## config.mk

```make
export PLATFORM = asap7
export DESIGN_NAME = alu_exec_ctrl
export DESIGN_NICKNAME = d
export VERILOG_FILES = /design/src/rtl/alu_pkg.sv /design/src/rtl/alu_ctr_decode.sv /design/src/rtl/alu_exec_ctrl.sv
export SDC_FILE = /design/constraint.sdc
export NUM_CORES = 1
export LEC_CHECK = 0
export ABC_AREA = 1
export BUFFER_PORTS_ARGS = -buffer_cell BUFx2_ASAP7_75t_R
export CAP_MARGIN = 20
export CORE_ASPECT_RATIO = 0.9
export CORE_MARGIN = 1
export CORE_UTILIZATION = 35
export CORNER = BC
export DETAILED_ROUTE_END_ITERATION = 8
export PLACE_DENSITY_LB_ADDON = 0.3
export SLEW_MARGIN = 20
export SYNTH_ARGS = -nofsm -noshare
export SYNTH_HDL_FRONTEND = slang
export SYNTH_SLANG_ARGS = --single-unit
```

## constraint.sdc

```tcl
# times in ps, capacitances in fF
create_clock -name clk -period 720 [get_ports clk]
set_clock_uncertainty 15 [all_clocks]
set_input_delay 0 -clock clk [delete_from_list [all_inputs] [get_ports clk]]
set_output_delay 0 -clock clk [all_outputs]
set_load 1 [all_outputs]
```

## src/rtl/alu_pkg.sv

```systemverilog
// Shared ALU encodings for the execute stage: control codes,
// alu_op and funct values, and FSM state encoding.
package alu_pkg;

  localparam logic [3:0] ALU_AND = 4'b0000;
  localparam logic [3:0] ALU_OR  = 4'b0001;
  localparam logic [3:0] ALU_ADD = 4'b0010;
  localparam logic [3:0] ALU_SUB = 4'b0110;
  localparam logic [3:0] ALU_SLT = 4'b0111;
  localparam logic [3:0] ALU_NOR = 4'b1100;
  localparam logic [3:0] ALU_ILL = 4'b1111;

  localparam logic [1:0] OP_ADD   = 2'b00;
  localparam logic [1:0] OP_BEQ   = 2'b01;
  localparam logic [1:0] OP_RTYPE = 2'b10;
  localparam logic [1:0] OP_ORI   = 2'b11;

  localparam logic [5:0] F_ADD = 6'b100000;
  localparam logic [5:0] F_SUB = 6'b100010;
  localparam logic [5:0] F_AND = 6'b100100;
  localparam logic [5:0] F_OR  = 6'b100101;
  localparam logic [5:0] F_SLT = 6'b101010;
  localparam logic [5:0] F_NOR = 6'b100111;

  localparam logic [1:0] S_IDLE = 2'b00;
  localparam logic [1:0] S_EXEC = 2'b01;
  localparam logic [1:0] S_DONE = 2'b10;

endpackage

```

## src/rtl/alu_ctr_decode.sv

```systemverilog
// Combinational ALU control decode: {alu_op, funct} to a 4-bit
// control code plus an illegal-funct flag.
module alu_ctr_decode
  import alu_pkg::*;
(
  input  logic [1:0] alu_op,
  input  logic [5:0] funct,
  output logic [3:0] alu_ctr,
  output logic       illegal
);

  always_comb begin
    alu_ctr = ALU_ILL;
    illegal = 1'b0;
    unique case (1'b1)
      alu_op == OP_ADD: alu_ctr = ALU_ADD;
      alu_op == OP_BEQ: alu_ctr = ALU_SUB;
      alu_op == OP_ORI: alu_ctr = ALU_OR;
      alu_op == OP_RTYPE: begin
        case (funct)
          F_ADD:   alu_ctr = ALU_ADD;
          F_SUB:   alu_ctr = ALU_SUB;
          F_AND:   alu_ctr = ALU_AND;
          F_OR:    alu_ctr = ALU_OR;
          F_SLT:   alu_ctr = ALU_SLT;
          F_NOR:   alu_ctr = ALU_NOR;
          default: illegal = 1'b1;
        endcase
      end
    endcase
  end

endmodule

```

## src/rtl/alu_exec_ctrl.sv

```systemverilog
// Execute-stage ALU front end: ID/EX operand regs, EX/MEM result reg.
// Optional ALU_EXEC_CTRL_ILLEGAL_TRAP_EN adds the illegal_op output.
module alu_exec_ctrl #(
  parameter int DW   = 32,
  parameter int IMMW = 16
) (
  input  logic            clk,
  input  logic            rst,
  input  logic            in_valid,
  output logic            in_ready,
  input  logic [1:0]      alu_op,
  input  logic [5:0]      funct,
  input  logic            alu_src,
  input  logic [DW-1:0]   rs_data,
  input  logic [DW-1:0]   rt_data,
  input  logic [IMMW-1:0] imm,
  output logic [DW-1:0]   di1,
  output logic [DW-1:0]   di2,
  output logic [3:0]      alu_ctr,
  input  logic [DW-1:0]   alu_out,
  input  logic            alu_zero,
  output logic            out_valid,
  input  logic            out_ready,
  output logic [DW-1:0]   result,
  output logic            res_zero,
  output logic            branch_taken
`ifdef ALU_EXEC_CTRL_ILLEGAL_TRAP_EN
  ,
  output logic            illegal_op
`endif
);

  import alu_pkg::*;

  logic [1:0]    state;
  logic          accept;
  logic [3:0]    dec_ctr;
  logic          dec_ill;
  logic [DW-1:0] ext_imm;
  logic [DW-1:0] op2;
  logic          is_beq;
  logic [DW-1:0] res_d;
  logic          br_d;

  alu_ctr_decode u_dec (
    .alu_op  (alu_op),
    .funct   (funct),
    .alu_ctr (dec_ctr),
    .illegal (dec_ill)
  );

  // ori takes a logical immediate; everything else is signed
  assign ext_imm = (alu_op == OP_ORI)
                 ? {{(DW-IMMW){1'b0}}, imm}
                 : {{(DW-IMMW){imm[IMMW-1]}}, imm};

  assign op2       = alu_src ? ext_imm : rt_data;
  assign in_ready  = (state == S_IDLE) ||
                     (state == S_DONE && out_ready);
  assign accept    = in_valid && in_ready;
  assign out_valid = (state == S_DONE);

`ifdef ALU_EXEC_CTRL_ILLEGAL_TRAP_EN
  logic ill_q;

  assign res_d = ill_q ? '0 : alu_out;
  assign br_d  = is_beq & alu_zero & ~ill_q;

  always_ff @(posedge clk or posedge rst) begin
    if (rst) begin
      ill_q      <= 1'b0;
      illegal_op <= 1'b0;
    end else if (accept) begin
      ill_q <= dec_ill;
    end else if (state == S_EXEC) begin
      illegal_op <= ill_q;
    end
  end
`else
  assign res_d = alu_out;
  assign br_d  = is_beq & alu_zero;
`endif

  always_ff @(posedge clk or posedge rst) begin
    if (rst) begin
      state        <= S_IDLE;
      di1          <= '0;
      di2          <= '0;
      alu_ctr      <= ALU_ILL;
      is_beq       <= 1'b0;
      result       <= '0;
      res_zero     <= 1'b0;
      branch_taken <= 1'b0;
    end else if (accept) begin
      di1     <= rs_data;
      di2     <= op2;
      alu_ctr <= dec_ctr;
      is_beq  <= (alu_op == OP_BEQ) & ~dec_ill;
      state   <= S_EXEC;
    end else if (state == S_EXEC) begin
      result       <= res_d;
      res_zero     <= alu_zero;
      branch_taken <= br_d;
      state        <= S_DONE;
    end else if (state != S_IDLE &&
                 (state != S_DONE || out_ready)) begin
      // also recovers the unused encoding
      state <= S_IDLE;
    end
  end

endmodule
```

## asap7_excerpts/config.mk

```make
# Some lines of asap7/config.mk
# A value set with ?= is a default, which the design's own settings replace.
export DONT_USE_CELLS          = *x1p*_ASAP7* *xp*_ASAP7*
export DONT_USE_CELLS          += SDF* ICG*
export PLACE_DENSITY ?= 0.60
export MIN_ROUTING_LAYER       ?= M2
export MIN_CLK_ROUTING_LAYER   ?= M4
export MAX_ROUTING_LAYER       ?= M7
```

## asap7_excerpts/tech.lef

```lef
# Some lines of asap7/lef/asap7_tech_1x_201209.lef
LAYER M1
  TYPE ROUTING ;
  DIRECTION VERTICAL ;
  PITCH 0.036 ;
  WIDTH 0.018 ;
END M1
LAYER M2
  TYPE ROUTING ;
  DIRECTION HORIZONTAL ;
  WIDTH 0.018 ;
  PITCH 0.045 0.036 ;
END M2
LAYER M3
  TYPE ROUTING ;
  DIRECTION VERTICAL ;
  PITCH 0.036 ;
  WIDTH 0.018 ;
END M3
LAYER M4
  TYPE ROUTING ;
  DIRECTION HORIZONTAL ;
  PITCH 0.048 ;
  WIDTH 0.024 ;
END M4
LAYER M5
  TYPE ROUTING ;
  DIRECTION VERTICAL ;
  PITCH 0.048 ;
  WIDTH 0.024 ;
END M5
LAYER M6
  TYPE ROUTING ;
  DIRECTION HORIZONTAL ;
  PITCH 0.064 ;
  WIDTH 0.032 ;
END M6
LAYER M7
  TYPE ROUTING ;
  DIRECTION VERTICAL ;
  PITCH 0.064 ;
  WIDTH 0.032 ;
  TYPE ROUTING ;
  DIRECTION VERTICAL ;
END M7
# Some lines of asap7/lef/asap7sc7p5t_28_R_1x_220121a.lef
SITE asap7sc7p5t
  CLASS CORE ;
  SIZE 0.054 BY 0.270 ;
END asap7sc7p5t
```

## asap7_excerpts/setRC.tcl

```tcl
# Some lines of asap7/setRC.tcl
# Resistance in kohm and capacitance in fF, per um of wire. Final timing uses extracted values instead.
set_layer_rc -layer M2 -resistance 4.62311E-02 -capacitance 1.84542E-01
set_layer_rc -layer M3 -resistance 3.63251E-02 -capacitance 1.53955E-01
set_layer_rc -layer M4 -resistance 2.03083E-02 -capacitance 1.89434E-01
set_layer_rc -layer M5 -resistance 1.93005E-02 -capacitance 1.71593E-01
set_layer_rc -layer M6 -resistance 1.18619E-02 -capacitance 1.76146E-01
set_layer_rc -layer M7 -resistance 1.25311E-02 -capacitance 1.47030E-01
set_wire_rc -signal -resistance 3.23151E-02 -capacitance 1.73323E-01
set_wire_rc -clock -resistance 5.13971E-02 -capacitance 1.44549E-01
```

## asap7_excerpts/cells.lib

```liberty
/* Parts of the Liberty data used for synthesis and timing (excerpt, values as in the source). It
   holds, for a selection of cell families, the type with the most total area after synthesis (run
   1). It also covers part of the worst setup path after layout (run 1). Delay tables are given for
   some arcs of that path, cut to the rows and columns near its slews and loads. All files have the
   units and conditions of the first. Everything else is left out. */
/* asap7/lib/NLDM/asap7sc7p5t_AO_RVT_FF_nldm_211120.lib.gz */
library (asap7sc7p5t_AO_RVT_FF_nldm_211120) {
  delay_model : table_lookup;
  capacitive_load_unit (1,ff);
  leakage_power_unit : "1pW";
  time_unit : "1ps";
  voltage_unit : "1V";
  nom_temperature : 0;
  nom_voltage : 0.77;
  operating_conditions (PVT_0P77V_0C) {
    process : 1;
    temperature : 0;
    voltage : 0.77;
  }
  cell (AO21x1_ASAP7_75t_R) {
    area : 0.08748;
    leakage_power () {
      value : 82.0151;
    }
    pin (Y) {
      direction : output;
      function : "(A1 * A2) + (B)";
    }
    pin (A1) {
      direction : input;
      capacitance : 0.620008;
    }
    pin (A2) {
      direction : input;
      capacitance : 0.634173;
    }
    pin (B) {
      direction : input;
      capacitance : 0.634463;
    }
  }
}
/* asap7/lib/NLDM/asap7sc7p5t_INVBUF_RVT_FF_nldm_220122.lib.gz */
library (asap7sc7p5t_INVBUF_RVT_FF_nldm_211120) {
  lu_table_template (delay_template_7x7_x1) {
    variable_1 : input_net_transition;
    variable_2 : total_output_net_capacitance;
  }
  cell (INVx4_ASAP7_75t_R) {
    area : 0.08748;
    pin (Y) {
      direction : output;
      function : "!A";
      timing () {
        related_pin : "A";
        timing_sense : negative_unate;
        timing_type : combinational;
        cell_rise (delay_template_7x7_x1) {
          index_1 ("40, 80, 160");
          index_2 ("23.04, 46.08, 92.16, 184.32");
          values ( \
            "30.6438, 46.227, 76.6859, 138.175", \
            "41.0482, 59.808, 90.3756, 151.454", \
            "55.2706, 80.6182, 118.057, 180.04" \
          );
        }
      }
    }
    pin (A) {
      direction : input;
      capacitance : 2.5933;
    }
  }
}
/* asap7/lib/NLDM/asap7sc7p5t_OA_RVT_FF_nldm_211120.lib.gz */
library (asap7sc7p5t_OA_RVT_FF_nldm_211120) {
  lu_table_template (delay_template_7x7_x1) {
    variable_1 : input_net_transition;
    variable_2 : total_output_net_capacitance;
  }
  cell (OAI21x1_ASAP7_75t_R) {
    area : 0.11664;
    pin (Y) {
      direction : output;
      function : "(!A1 * !A2) + (!B)";
      timing () {
        related_pin : "A1";
        timing_sense : negative_unate;
        timing_type : combinational;
        cell_rise (delay_template_7x7_x1) {
          index_1 ("160, 320");
          index_2 ("0.72, 1.44, 2.88");
          values ( \
            "27.3357, 32.2726, 40.6349", \
            "39.0794, 45.3435, 56.0742" \
          );
        }
      }
    }
    pin (A1) {
      direction : input;
      capacitance : 1.23921;
    }
    pin (A2) {
      direction : input;
      capacitance : 1.07892;
    }
    pin (B) {
      direction : input;
      capacitance : 1.37889;
    }
  }
}
/* asap7/lib/NLDM/asap7sc7p5t_SIMPLE_RVT_FF_nldm_211120.lib.gz */
library (asap7sc7p5t_SIMPLE_RVT_FF_nldm_250407) {
  lu_table_template (delay_template_7x7) {
    variable_1 : input_net_transition;
    variable_2 : total_output_net_capacitance;
  }
  cell (AND2x4_ASAP7_75t_R) {
    area : 0.1458;
    pin (Y) {
      direction : output;
      function : "(A * B)";
      timing () {
        related_pin : "A";
        timing_sense : positive_unate;
        timing_type : combinational;
        cell_fall (delay_template_7x7) {
          index_1 ("40, 80");
          index_2 ("11.52, 23.04, 46.08");
          values ( \
            "30.6194, 37.6596, 51.2071", \
            "38.2088, 45.3328, 58.9173" \
          );
        }
      }
    }
    pin (A) {
      direction : input;
      capacitance : 1.12829;
    }
    pin (B) {
      direction : input;
      capacitance : 1.0873;
    }
  }
  cell (AND3x1_ASAP7_75t_R) {
    area : 0.08748;
    cell_leakage_power : 64.4823;
    leakage_power () {
      value : 64.4823;
    }
    pin (Y) {
      direction : output;
      function : "(A * B * C)";
    }
    pin (A) {
      direction : input;
      capacitance : 0.653322;
    }
    pin (B) {
      direction : input;
      capacitance : 0.612447;
    }
    pin (C) {
      direction : input;
      capacitance : 0.645417;
    }
  }
}
/* asap7/lib/NLDM/asap7sc7p5t_SEQ_RVT_FF_nldm_220123.lib */
library (asap7sc7p5t_SEQ_RVT_FF_nldm_220123) {
  lu_table_template (delay_template_7x7) {
    variable_1 : input_net_transition;
    variable_2 : total_output_net_capacitance;
  }
  cell (DFFASRHQNx1_ASAP7_75t_R) {
    area : 0.37908;
    leakage_power () {
      value : 190.671;
    }
    pin (QN) {
      direction : output;
      function : "IQN";
      timing () {
        related_pin : "CLK";
        timing_sense : non_unate;
        timing_type : rising_edge;
        cell_fall (delay_template_7x7) {
          index_1 ("20, 40");
          index_2 ("11.52, 23.04, 46.08");
          values ( \
            "76.2625, 103.966, 157.508", \
            "80.4174, 108.155, 161.747" \
          );
        }
      }
    }
    pin (CLK) {
      direction : input;
      capacitance : 0.503152;
    }
    pin (D) {
      direction : input;
      capacitance : 0.623429;
    }
    pin (RESETN) {
      direction : input;
      capacitance : 0.802909;
    }
    pin (SETN) {
      direction : input;
      capacitance : 1.16446;
    }
    ff (IQN,IQNN) {
      clear : "!SETN";
      clocked_on : "CLK";
      next_state : "!D";
      preset : "!RESETN";
    }
  }
}
```

## Use of the excerpt's cells after synthesis (run 1)

Instances and area:

| cell | count | area (µm²) |
|---|---|---|
| DFFASRHQNx1 | 105 | 39.803 |
| AO21x1 | 79 | 6.911 |
| AND3x1 | 66 | 5.774 |
| OAI21x1 | 6 | 0.700 |
| AND2x4 | 1 | 0.146 |
| INVx4 | 1 | 0.087 |
| types not in the excerpt (18) | 286 | 22.205 |
| total | 544 | 75.626 |

## Worst setup path after layout (run 1), arc by arc

With extracted wires. A load is pins plus wire; the timer also models wire resistance, so a delay can differ from the table's value at that load.

- Path kind: reg-to-reg
- Launch clock arrival: 48.8 ps

Arcs:

| cell | timing arc | edge in and out | wire delay to the input (ps) | input transition (ps) | fanout | load capacitance (fF) | arc delay (ps) | output arrival (ps) |
|---|---|---|---|---|---|---|---|---|
| DFFASRHQNx1 | CLK to QN | rise to fall | 0.0 | 21.7 | 37 | 29.79 | 114.8 | 163.6 |
| OAI21x1 | A1 to Y | fall to rise | 1.5 | 167.7 | 1 | 1.99 | 36.1 | 201.2 |
| INVx3 | A to Y | rise to fall | 0.1 | 42.6 | 37 | 30.06 | 35.9 | 237.3 |
| AND2x4 | A to Y | fall to fall | 2.3 | 61.3 | 38 | 38.87 | 41.2 | 280.8 |
| INVx4 | A to Y | fall to rise | 2.4 | 61.4 | 66 | 62.70 | 44.1 | 327.3 |
| AO21x2 | A2 to Y | rise to rise | 49.2 | 185.2 | 1 | 0.74 | 33.6 | 410.1 |
| BUFx2 | A to Y | rise to rise | 0.1 | 10.9 | 1 | 0.78 | 13.5 | 423.7 |

- Arrival time: 423.8 ps
- Required time: 743.2 ps
- Slack: 319.4 ps

==> results of run 1 <==
## cell families after synthesis
group	Yosys count	synth area share, %
other	1	0.05784
flip-flops	105	52.63
buffers and inverters	151	11.66
AO/OA/AOI/OAI	147	18.99
AND/OR/NAND/NOR	140	16.66
## flip-flops by register name (all words and copies together) (netlist names)
signal        cells
alu_ctr           4
res_zero          1
state             2
di2              32
is_beq            1
di1              32
result           32
branch_taken      1
## per-stage QoR
step | area (um^2) | worst slack [ps] | power (mW) | std cells | hold WS (ps)
floorplan | 80.18 | 427.3 | 0.4997 | 648 | -11.81
CTS | 112.6 | 327.6 | 0.7847 | 1159 | -46.36
finish | 129.6 | 319.4 | 0.8389 | 1392 | -8.284
detailed placement | 96.36 | 354.9 | 0.5962 | 947 | 2.260
global placement | 96.36 | 347.8 | 0.5942 | 947 | 2.130
global route | 129.6 | 299.2 | 0.8684 | 1392 | -10.27
## critical path, cell delays in order, from the launching register on
cell         delay [ps]
DFFASRHQNx1         115
OAI21x1              36
INVx3                36
AND2x4               41
INVx4                44
AO21x2               34
BUFx2                14
## where the power goes
group	total [mW]	internal (mW)	switching, mW
Sequential	0.311	0.281	0.0305
Combinational	0.391	0.225	0.167
Clock	0.136	0.0593	0.0770
Total	0.839	0.565	0.274
## cells in the mapped netlist
library cell / n / area share (%)
INVx1: 116 / 6.7
DFFASRHQNx1: 105 / 53
AO21x1: 79 / 9.1
AND3x1: 66 / 7.6
AO21x2: 37 / 5.0
NOR2x1: 25 / 2.9
NAND2x1: 24 / 2.8
AOI21x1: 21 / 3.2
AND2x2: 20 / 2.3
BUFx2: 20 / 1.9
BUFx6f: 8 / 1.5
OAI21x1: 6 / 0.93
BUFx12f: 3 / 1.0
NAND3x1: 3 / 0.64
BUFx3: 2 / 0.23
AND2x4: 1 / 0.19
AO22x1: 1 / 0.17
AOI22x1: 1 / 0.19
INVx3: 1 / 0.096
INVx4: 1 / 0.12
NOR3x1: 1 / 0.21
OA21x2: 1 / 0.13
OAI22x1: 1 / 0.19
TIEHIx1: 1 / 0.058
## worst paths after layout
check,from,endpoint,cells past startpoint
max,state[1]$_DFFE_PP0P_,di1[1]$_DFFE_PP0P_,6
min,imm[12],di2[12]$_DFFE_PP0P_,6
max reg2reg,state[1]$_DFFE_PP0P_,di1[1]$_DFFE_PP0P_,6
min reg2reg,di2[21]$_DFFE_PP0P_,di2[21]$_DFFE_PP0P_,2
max in group asynchronous,rst,alu_ctr[0]$_DFFE_PP1P_,5
min in group asynchronous,rst,di1[6]$_DFFE_PP0P_,4
## cell type report
class / instances / area, um^2
timing repair buffer: 659 / 48.06
inverter: 118 / 5.249
clock buffer: 12 / 1.560
fill: 1121 / 83.09
clock inverter: 4 / 0.3791
tap: 102 / 2.974
tie: 105 / 4.593
multi-input combinational: 287 / 26.96
sequential: 105 / 39.80
## what timing repair did
item	CTS	global route
endpoints found under the hold margin	163	124
setup buffers	0	0
setup endpoints to repair	0	0
hold buffers	196	233
## layer usage
layer,global-route usage (%),up-vias,share of wire [%]
M7,0,-,0
M4,3.544,127,12
M1,-,3080,-
M3,16.12,521,49
M2,19.04,4009,34
M6,0,0,0
M5,2.794,0,4.7
==> summary.md, run 1 <==
| Metric | Value |
|---|---|
| Status | `complete, but fails checks` |
| Failing checks | `hold timing` |
| Yosys warnings | `1` |
| Max-slew violations | `0` |
| # setup viols final | `0` |
| Total gr overflow | `0` |
| CTS sink cnt | `105` |
| IO buf count | `229` |
| Routed Antenna Nets | `0` |
| CP required | `743 ps` |
| Min-delay worst type | `in -> reg` |
| Vias/cell | `5.558` |
| Longest Clk Path Bufs | `2` |
| Max IR drop VDD | `2246 uV` |
| Min cycle time layout | `400.6 ps` |
| Mapped cell area | `75.63 um^2` |
| H-tree lvl count | `3` |
| Critical path type | `reg -> reg` |
| Tcrit/Tclk final | `55.63%` |
| R2R setup slack | `319 ps` |
| M3 wire length | `1083 um` |
| DRT M2 WL | `747 um` |
| Clock transition at path regs | `23 ps` |
| Num CTS Buffers | `9` |
| Commonest non-fill, non-tap cell in the layout | `BUFx2` |
| Core Rows | `51` |
| WHS | `-8.284 ps` |
| CTS tree | `done` |
| Setup crit end kind | `flip-flop` |
| Mean Syn Cell Area | `0.1390 um^2` |
| Power Dens Cells | `6474 nW/um^2` |
| Max-Cap Viols | `0` |
| Core area | `212.7 um^2` |
| CP Data Arrival Time | `424 ps` |
| Most frequent cells in the layout | `BUFx2, INVx1, DFFASRHQNx1, TIEHIx1, AO21x1` |
| DRT iter0 DRCs | `156` |
| Fmax | `2497 MHz` |
| Diode count | `0` |
| RSZ-0062 raised after global routing | `false` |
| Count of different cell masters after synthesis | `24` |
| Root Driver | `BUFx4` |
| First-pass GRT wire length | `3056 um` |
| Cts repair resizes | `0` |
| Worst-Skew Late Latency | `49 ps` |
| Largest net degree at the start of global routing | `67` |
| GRT Util Overall | `8.439%` |
| P_leak | `62.94 nW` |
| DP Wirelength | `1293 um` |
| Worst slew margin | `32.93%` |
| Final net count | `1,411` |
| Vias post-DR | `7,737` |
| DRC | `0` |
| Die area | `278.9 um^2` |
| Placer Congestion | `0.5389` |
| Vias in the first global route | `6,420` |
| Routed WL | `2201 um` |
| I/O Pins | `230` |
| Final Util | `60.93%` |
| P&R area growth vs syn | `71.33%` |
| FF+latch count, synth | `105` |
| Crit-path max FO | `66` |
| Fin. Hold Viols | `18` |
| Fraction of layout cells with a size suffix above 1 | `57.13%` |
| WL M4 | `267 um` |
| Drt pass-1 iters | `4` |
| Die Y | `15.95 um` |
| Syn Inst Count | `544` |
| Drt wl/cell | `1.581 um` |
| Startpoint Class | `flip-flop` |
| Die Width | `17.49 um` |
| Starting Density | `35.56%` |
| Post-synthesis sequential area ratio | `52.63%` |
| Setup TNS | `0 ps` |
| Worst slew pin tran | `214.6 ps` |
Power figures use the tool's default switching activity.
==> run 2: changes to the inputs <==
==> constraint.sdc (replaced) <==
# times in ps, capacitances in fF
create_clock -name clk -period 350 [get_ports clk]
set_clock_uncertainty 15 [all_clocks]
set_input_delay 0 -clock clk [delete_from_list [all_inputs] [get_ports clk]]
set_output_delay 0 -clock clk [all_outputs]
set_load 1 [all_outputs]
==> run 2 against run 1 <==
Net effect: the flow still finishes with violations (hold timing); power up 100%; register-to-register slack worse by 290 ps; sequential share of layout area fell by 0.12 points; global-route usage about the same; critical path depth is 3 higher; clock power up 100%; first-iteration DRC count rose by 5.1%; maximum frequency is 23% higher; die area is the same; worst hold slack is essentially flat; combinational power grew 110%; largest cell class unchanged; largest power group unchanged.
==> summary.md, run 2 (same netlist as run 1, synthesis figures left out) <==
| Metric | Value |
|---|---|
| Clock transition at path regs | `24 ps (about the same)` |
| CP required | `373 ps (-370 ps)` |
| Die Width | `17.49 um (unchanged)` |
| Routed WL | `2181 um (-0.91%)` |
| Worst setup margin | `24.58 ps (-294.9 ps)` |
| Worst Hold Launch | `imm[9]` |
| H-tree lvl count | `3 (unchanged)` |
| Placed Cells | `952 (+0.53%)` |
| Longest Clk Path Bufs | `2 (unchanged)` |
| Min-delay worst type | `in -> reg` |
| CP Data Arrival Time | `348 ps (-75 ps)` |
| WHS Path Cells | `6 (unchanged)` |
| Final Util | `61.16% (+0.23 points)` |
| Total power | `1.717 mW (+100%)` |
| Starting Density | `35.56% (unchanged)` |
| DRC | `0 (unchanged)` |
| Placer Congestion | `0.5283 (-2.0%)` |
| Setup TNS | `0 ps (unchanged)` |
| Final Non-Filler Cells | `1,399 (+0.50%)` |
| Max-slew violations | `0 (unchanged)` |
| Sw Ratio | `32.89% (+0.21 points)` |
| Sequential group share of total power | `36.6% (-0.5 points)` |
| Switching pwr | `0.5648 mW (+110%)` |
| Fillers | `1,094 (-2.4%)` |
| RSZ-0062 raised after global routing | `false` |
| Vias post-DR | `7,772 (+0.45%)` |
| Largest registers | `di1 (32), di2 (32), result (32)` |
| Worst slew margin | `49.91% (+17 points)` |
| Worst-Skew Late Latency | `49 ps (about the same)` |
| Power Dens Cells | `13,200 nW/um^2 (+100%)` |
| CTS sink cnt | `105 (unchanged)` |
| Final net count | `1,418 (+0.50%)` |
| R2r startpoint | `state[1]$_DFFE_PP0P_` |
| First-pass GRT wire length | `3030 um (-0.85%)` |
| # setup viols final | `0 (unchanged)` |
| Setup crit end kind | `flip-flop` |
| Vias in the first global route | `6,307 (-1.8%)` |
| Crit path launch | `state[1]$_DFFE_PP0P_` |
| Final non-filler cell area | `130.1 um^2 (+0.38%)` |
| Startpoint Class | `flip-flop` |
| Place WS | `73.27 ps (-281.7 ps)` |
| Total gr overflow | `0 (unchanged)` |
| Fmax | `3073 MHz (+23%)` |
| FF-to-FF End | `di2[28]$_DFFE_PP0P_` |
| Power Internal | `1.152 mW (+100%)` |
| Routed Antenna Nets | `0 (unchanged)` |
| GRT Util Overall | `8.418% (-0.021 points)` |
| Comb power frac | `47.5% (+0.8 points)` |
| Drt pass-1 iters | `4 (unchanged)` |
| P_leak | `63.32 nW (+0.60%)` |
| Critical path type | `reg -> reg` |
| DP Wirelength | `1313 um (+1.6%)` |
| IO buf count | `229 (unchanged)` |
| DRT iter0 DRCs | `164 (+5.1%)` |
| P&R area growth vs syn | `71.99%` |
| Fraction of layout cells with a size suffix above 1 | `57.36% (+0.23 points)` |
| Post-CTS Repair Setup Buffers | `0 (unchanged)` |
| Num CTS Buffers | `9 (unchanged)` |
| Hold path endpoint | `di2[9]$_DFFE_PP0P_` |
| Worst slew pin tran | `160.3 ps (-54.34 ps)` |
| Most frequent cells in the layout | `BUFx2, INVx1, DFFASRHQNx1, TIEHIx1, AO21x1` |
| Core area | `212.7 um^2 (unchanged)` |
| Die Y | `15.95 um (unchanged)` |
| Max IR drop VDD | `4258 uV (+90%)` |
| Max-Cap Viols | `0 (unchanged)` |
| Fin. Hold Viols | `18 (unchanged)` |
| CTS tree | `done` |
| Clk network pwr share | `15.8% (-0.5 points)` |
| Hold buffers post-CTS | `197 (+0.51%)` |
| R2R setup slack | `25 ps (-295 ps)` |
| Crit-path max FO | `66 (unchanged)` |
| WHS | `-8.244 ps (+0.03935 ps)` |
| Vias/cell | `5.555 (about the same)` |
| Min cycle time layout | `325.4 ps (-75.14 ps)` |
| Core Rows | `51 (unchanged)` |
| Die area | `278.9 um^2 (unchanged)` |
| Failing checks | `hold timing` |
| Cts repair resizes | `0 (unchanged)` |
| Diode count | `0 (unchanged)` |
| Path depth of the worst reg2reg path | `9 (+3)` |
| Root Driver | `BUFx4` |
| Tcrit/Tclk final | `92.98% (+37 points)` |
| I/O Pins | `230 (unchanged)` |
| Drt wl/cell | `1.559 um (-1.4%)` |
| Area after DPL | `96.80 um^2 (+0.45%)` |
| Commonest non-fill, non-tap cell in the layout | `BUFx2` |
| Largest net degree at the start of global routing | `67 (unchanged)` |
| Status | `complete, but fails checks` |
## run 2: cell count changes in the layout (fill, tap and decap cells not counted)
cell   change
INVx3      -1
BUFx3      +5
BUFx8      -1
INVx4      +1
BUFx2      +3
## run 2: worst max path at each step
stage | to | slack, ps | cells past startpoint
finish | di2[28]$_DFFE_PP0P_ | 25 | 9
CTS | di2[28]$_DFFE_PP0P_ | 58 | 8
global placement | di2[28]$_DFFE_PP0P_ | 75 | 6
detailed placement | di2[28]$_DFFE_PP0P_ | 73 | 6
floorplan | alu_ctr[0]$_DFFE_PP1P_ | 57 | 1
global route | di2[28]$_DFFE_PP0P_ | 9 | 9
## run 2: worst max-delay path: stages (launching register included)
cell	delay (ps)
DFFASRHQNx1	48
OAI21x1	16
INVx3	24
AND2x4	47
INVx4	50
AOI21x1	16
BUFx2	20
AOI22x1	10
BUFx2	18
BUFx2	12
## run 2: layout make-up
cell class              count  area (um^2)  share of cell area, %
multi-input cells         287        26.96                  20.73
inverters                 118        5.249                  4.035
repair buffers            666        48.64                  37.39
clock buffers              12        1.458                  1.121
well taps                 102        2.974                  2.287
clock inverters             4       0.3937                 0.3027
flip-flops and latches    105        39.80                  30.60
tie cells                 105        4.593                  3.531
## run 2: power by group through the flow
stage               sequential, mW  clock [mW]  combinational (mW)
floorplan                    0.637           0               0.391
global route                 0.635       0.289               0.856
global placement             0.638           0               0.586
CTS                          0.628       0.276               0.702
detailed placement           0.640           0               0.587
finish                       0.629       0.272               0.816
## run 2: layer usage
layer	routed length [um]	global-route usage, %	vias up
M3	1053	15.95	528
M4	251	3.742	129
M2	764	18.91	4021
M6	0	0	0
M7	0	0	-
M5	112	2.854	0
M1	-	-	3094
==> run 3: changes to the inputs <==
--- a/config.mk
+++ b/config.mk
@@ -9,7 +9,7 @@
 export BUFFER_PORTS_ARGS = -buffer_cell BUFx2_ASAP7_75t_R
 export CAP_MARGIN = 20
 export CORE_ASPECT_RATIO = 0.9
-export CORE_MARGIN = 1
+export CORE_MARGIN = 1.2
 export CORE_UTILIZATION = 35
 export CORNER = BC
 export DETAILED_ROUTE_END_ITERATION = 8
==> run 3 against run 2 <==
Net effect: the run still ends with hold timing unresolved; die area is 4.9% higher; power is 0.53% higher; clock-buffer cell count down 1.
==> summary.md, run 3 (same netlist as run 1, synthesis figures left out) <==
| Metric | Value |
|---|---|
| Clock transition at path regs | `23 ps (about the same)` |
| Commonest non-fill, non-tap cell in the layout | `BUFx2` |
| Min cycle time layout | `325.8 ps (+0.4077 ps)` |
| Most frequent cells in the layout | `BUFx2, INVx1, DFFASRHQNx1, TIEHIx1, AO21x1` |
| Longest Clk Path Bufs | `2 (unchanged)` |
| Critical path type | `reg -> reg` |
| Startpoint Class | `flip-flop` |
| RSZ-0062 raised after global routing | `false` |
| Worst slew pin tran | `157.3 ps (-2.945 ps)` |
| Power Dens Cells | `13,230 nW/um^2 (+0.18%)` |
| Starting Density | `35.56% (unchanged)` |
| Fillers | `1,111 (+1.6%)` |
| I/O Pins | `230 (unchanged)` |
| Seq. cell area | `39.80 um^2 (unchanged)` |
| Fin. Hold Viols | `18 (unchanged)` |
| Vias post-DR | `7,774 (+0.026%)` |
| # setup viols final | `0 (unchanged)` |
| Largest net degree at the start of global routing | `67 (unchanged)` |
| Vias/cell | `5.557 (about the same)` |
| Largest registers | `di1 (32), di2 (32), result (32)` |
| Tcrit/Tclk final | `93.09% (+0.12 points)` |
| DRT iter0 DRCs | `125 (-24%)` |
| Failing checks | `hold timing` |
| Min-delay worst type | `in -> reg` |
| Max IR drop VDD | `4535 uV (+6.5%)` |
| Worst-Skew Late Latency | `49 ps (about the same)` |
| DP Wirelength | `1385 um (+5.4%)` |
| IO buf count | `229 (unchanged)` |
| CP Data Arrival Time | `349 ps (about the same)` |
| H-tree lvl count | `3 (unchanged)` |
| Status | `complete, but fails checks` |
| CTS tree | `done` |
| Diode count | `0 (unchanged)` |
| Root Driver | `BUFx4` |
| CP required | `373 ps (about the same)` |
| Multi-input combinational cell area | `26.96 um^2 (unchanged)` |
| WHS | `-9.620 ps (-1.376 ps)` |
| Vias in the first global route | `6,690 (+6.1%)` |
| Routed Antenna Nets | `0 (unchanged)` |
| Core Rows | `51 (unchanged)` |
| Critical-path cell list | `OAI21x1 > INVx3 > AND2x4 > INVx4 > AOI21x1 > BUFx2 > AOI22x1 > BUFx2 > BUFx2` |
| Crit-path max FO | `66 (unchanged)` |
| Slowest library cell on the worst path | `AND2x4` |
| Setup crit end kind | `flip-flop` |
| Core area | `212.7 um^2 (unchanged)` |
| Final net count | `1,418 (unchanged)` |
| Worst slew margin | `50.83% (+0.92 points)` |
| P_leak | `63.31 nW (about the same)` |
| Largest stage delay, worst path | `48 ps (-2 ps)` |
| Placer Congestion | `0.5264 (-0.36%)` |
| Max-Cap Viols | `0 (unchanged)` |
| Drt pass-1 iters | `4 (unchanged)` |
| Fmax | `3069 MHz (-0.12%)` |
| Cts repair resizes | `0 (unchanged)` |
| Die Y | `16.35 um (+2.5%)` |
| GRT Util Overall | `8.422% (about the same)` |
| DRC | `0 (unchanged)` |
| Num CTS Buffers | `9 (unchanged)` |
| Most common cell on crit path | `BUFx2` |
| Fraction of layout cells with a size suffix above 1 | `57.36% (unchanged)` |
| Die area | `292.5 um^2 (+4.9%)` |
| Routed WL | `2274 um (+4.3%)` |
| Total gr overflow | `0 (unchanged)` |
| Max-slew violations | `0 (unchanged)` |
| Die Width | `17.89 um (+2.3%)` |
| CTS sink cnt | `105 (unchanged)` |
| Drt wl/cell | `1.625 um (+4.3%)` |
| Post-CTS Repair Setup Buffers | `0 (unchanged)` |
| P&R area growth vs syn | `72.59%` |
| Setup TNS | `0 ps (unchanged)` |
| First-pass GRT wire length | `3218 um (+6.2%)` |
[run 3: path summary, 6_finish.rpt]
check	endpoint	slack (ps)	depth (start not counted)	start
worst max-delay path	di2[28]$_DFFE_PP0P_	24	9	state[1]$_DFFE_PP0P_
worst min register to register	di2[20]$_DFFE_PP0P_	33	2	di2[20]$_DFFE_PP0P_
worst min-delay path	alu_ctr[1]$_DFFE_PP1P_	-10	7	funct[2]
max in group asynchronous	alu_ctr[2]$_DFFE_PP1P_	250	7	rst
worst max register to register	di2[28]$_DFFE_PP0P_	24	9	state[1]$_DFFE_PP0P_
min in group asynchronous	di1[26]$_DFFE_PP0P_	6	7	rst
[run 3: final cells by class]
class / count / share of cell area (%)
Timing Repair Buffer: 666 / 37.27
Sequential cell: 105 / 30.50
Multi-Input combinational cell: 287 / 20.65
Inverter: 118 / 4.021
Tie cell: 105 / 3.519
Tap cell: 102 / 2.279
Clock buffer: 11 / 1.061
Clock inverter: 5 / 0.7038
[run 3: stage by stage]
| stage | utilization, % | setup WS [ps] | power [mW] | area [um^2] | std cells |
|---|---|---|---|---|---|
| 2_1_floorplan | - | 57.33 | 1.028 | 80.18 | 648 |
| 3_3_place_gp | 45.52 | 74.06 | 1.226 | 96.80 | 952 |
| 3_5_place_dp | 45.52 | 72.94 | 1.231 | 96.80 | 952 |
| 4_1_cts | 53.35 | 45.92 | 1.617 | 113.5 | 1165 |
| 5_1_grt | 61.37 | 13.82 | 1.791 | 130.5 | 1399 |
| 6_report | 61.37 | 24.17 | 1.726 | 130.5 | 1399 |
[run 3: layer usage]
layer	wire, um	GRT usage, %	vias up
M1	-	-	3094
M2	800	18.28	4030
M5	122	3.214	0
M6	0	0	0
M3	1104	16.45	522
M4	247	3.438	128
M7	0	0	-
[run 3: what timing repair did]
item                                    CTS  global route
endpoints found under the hold margin   129            63
endpoints found under the setup margin    0             0
hold buffers                            197           234
[run 3: critical path, delay by kind of cell (launching register included)]
family / cells / cell delay [ps]
compound gates: 3 / 42
buf+inv: 5 / 117
flops: 1 / 48
simple gates: 1 / 48
[run 3: report_power, final]
group	total (mW)	switching [mW]	internal, mW
clock	0.279	0.166	0.113
combinational	0.819	0.357	0.463
sequential	0.628	0.0514	0.577
total	1.73	0.574	1.15
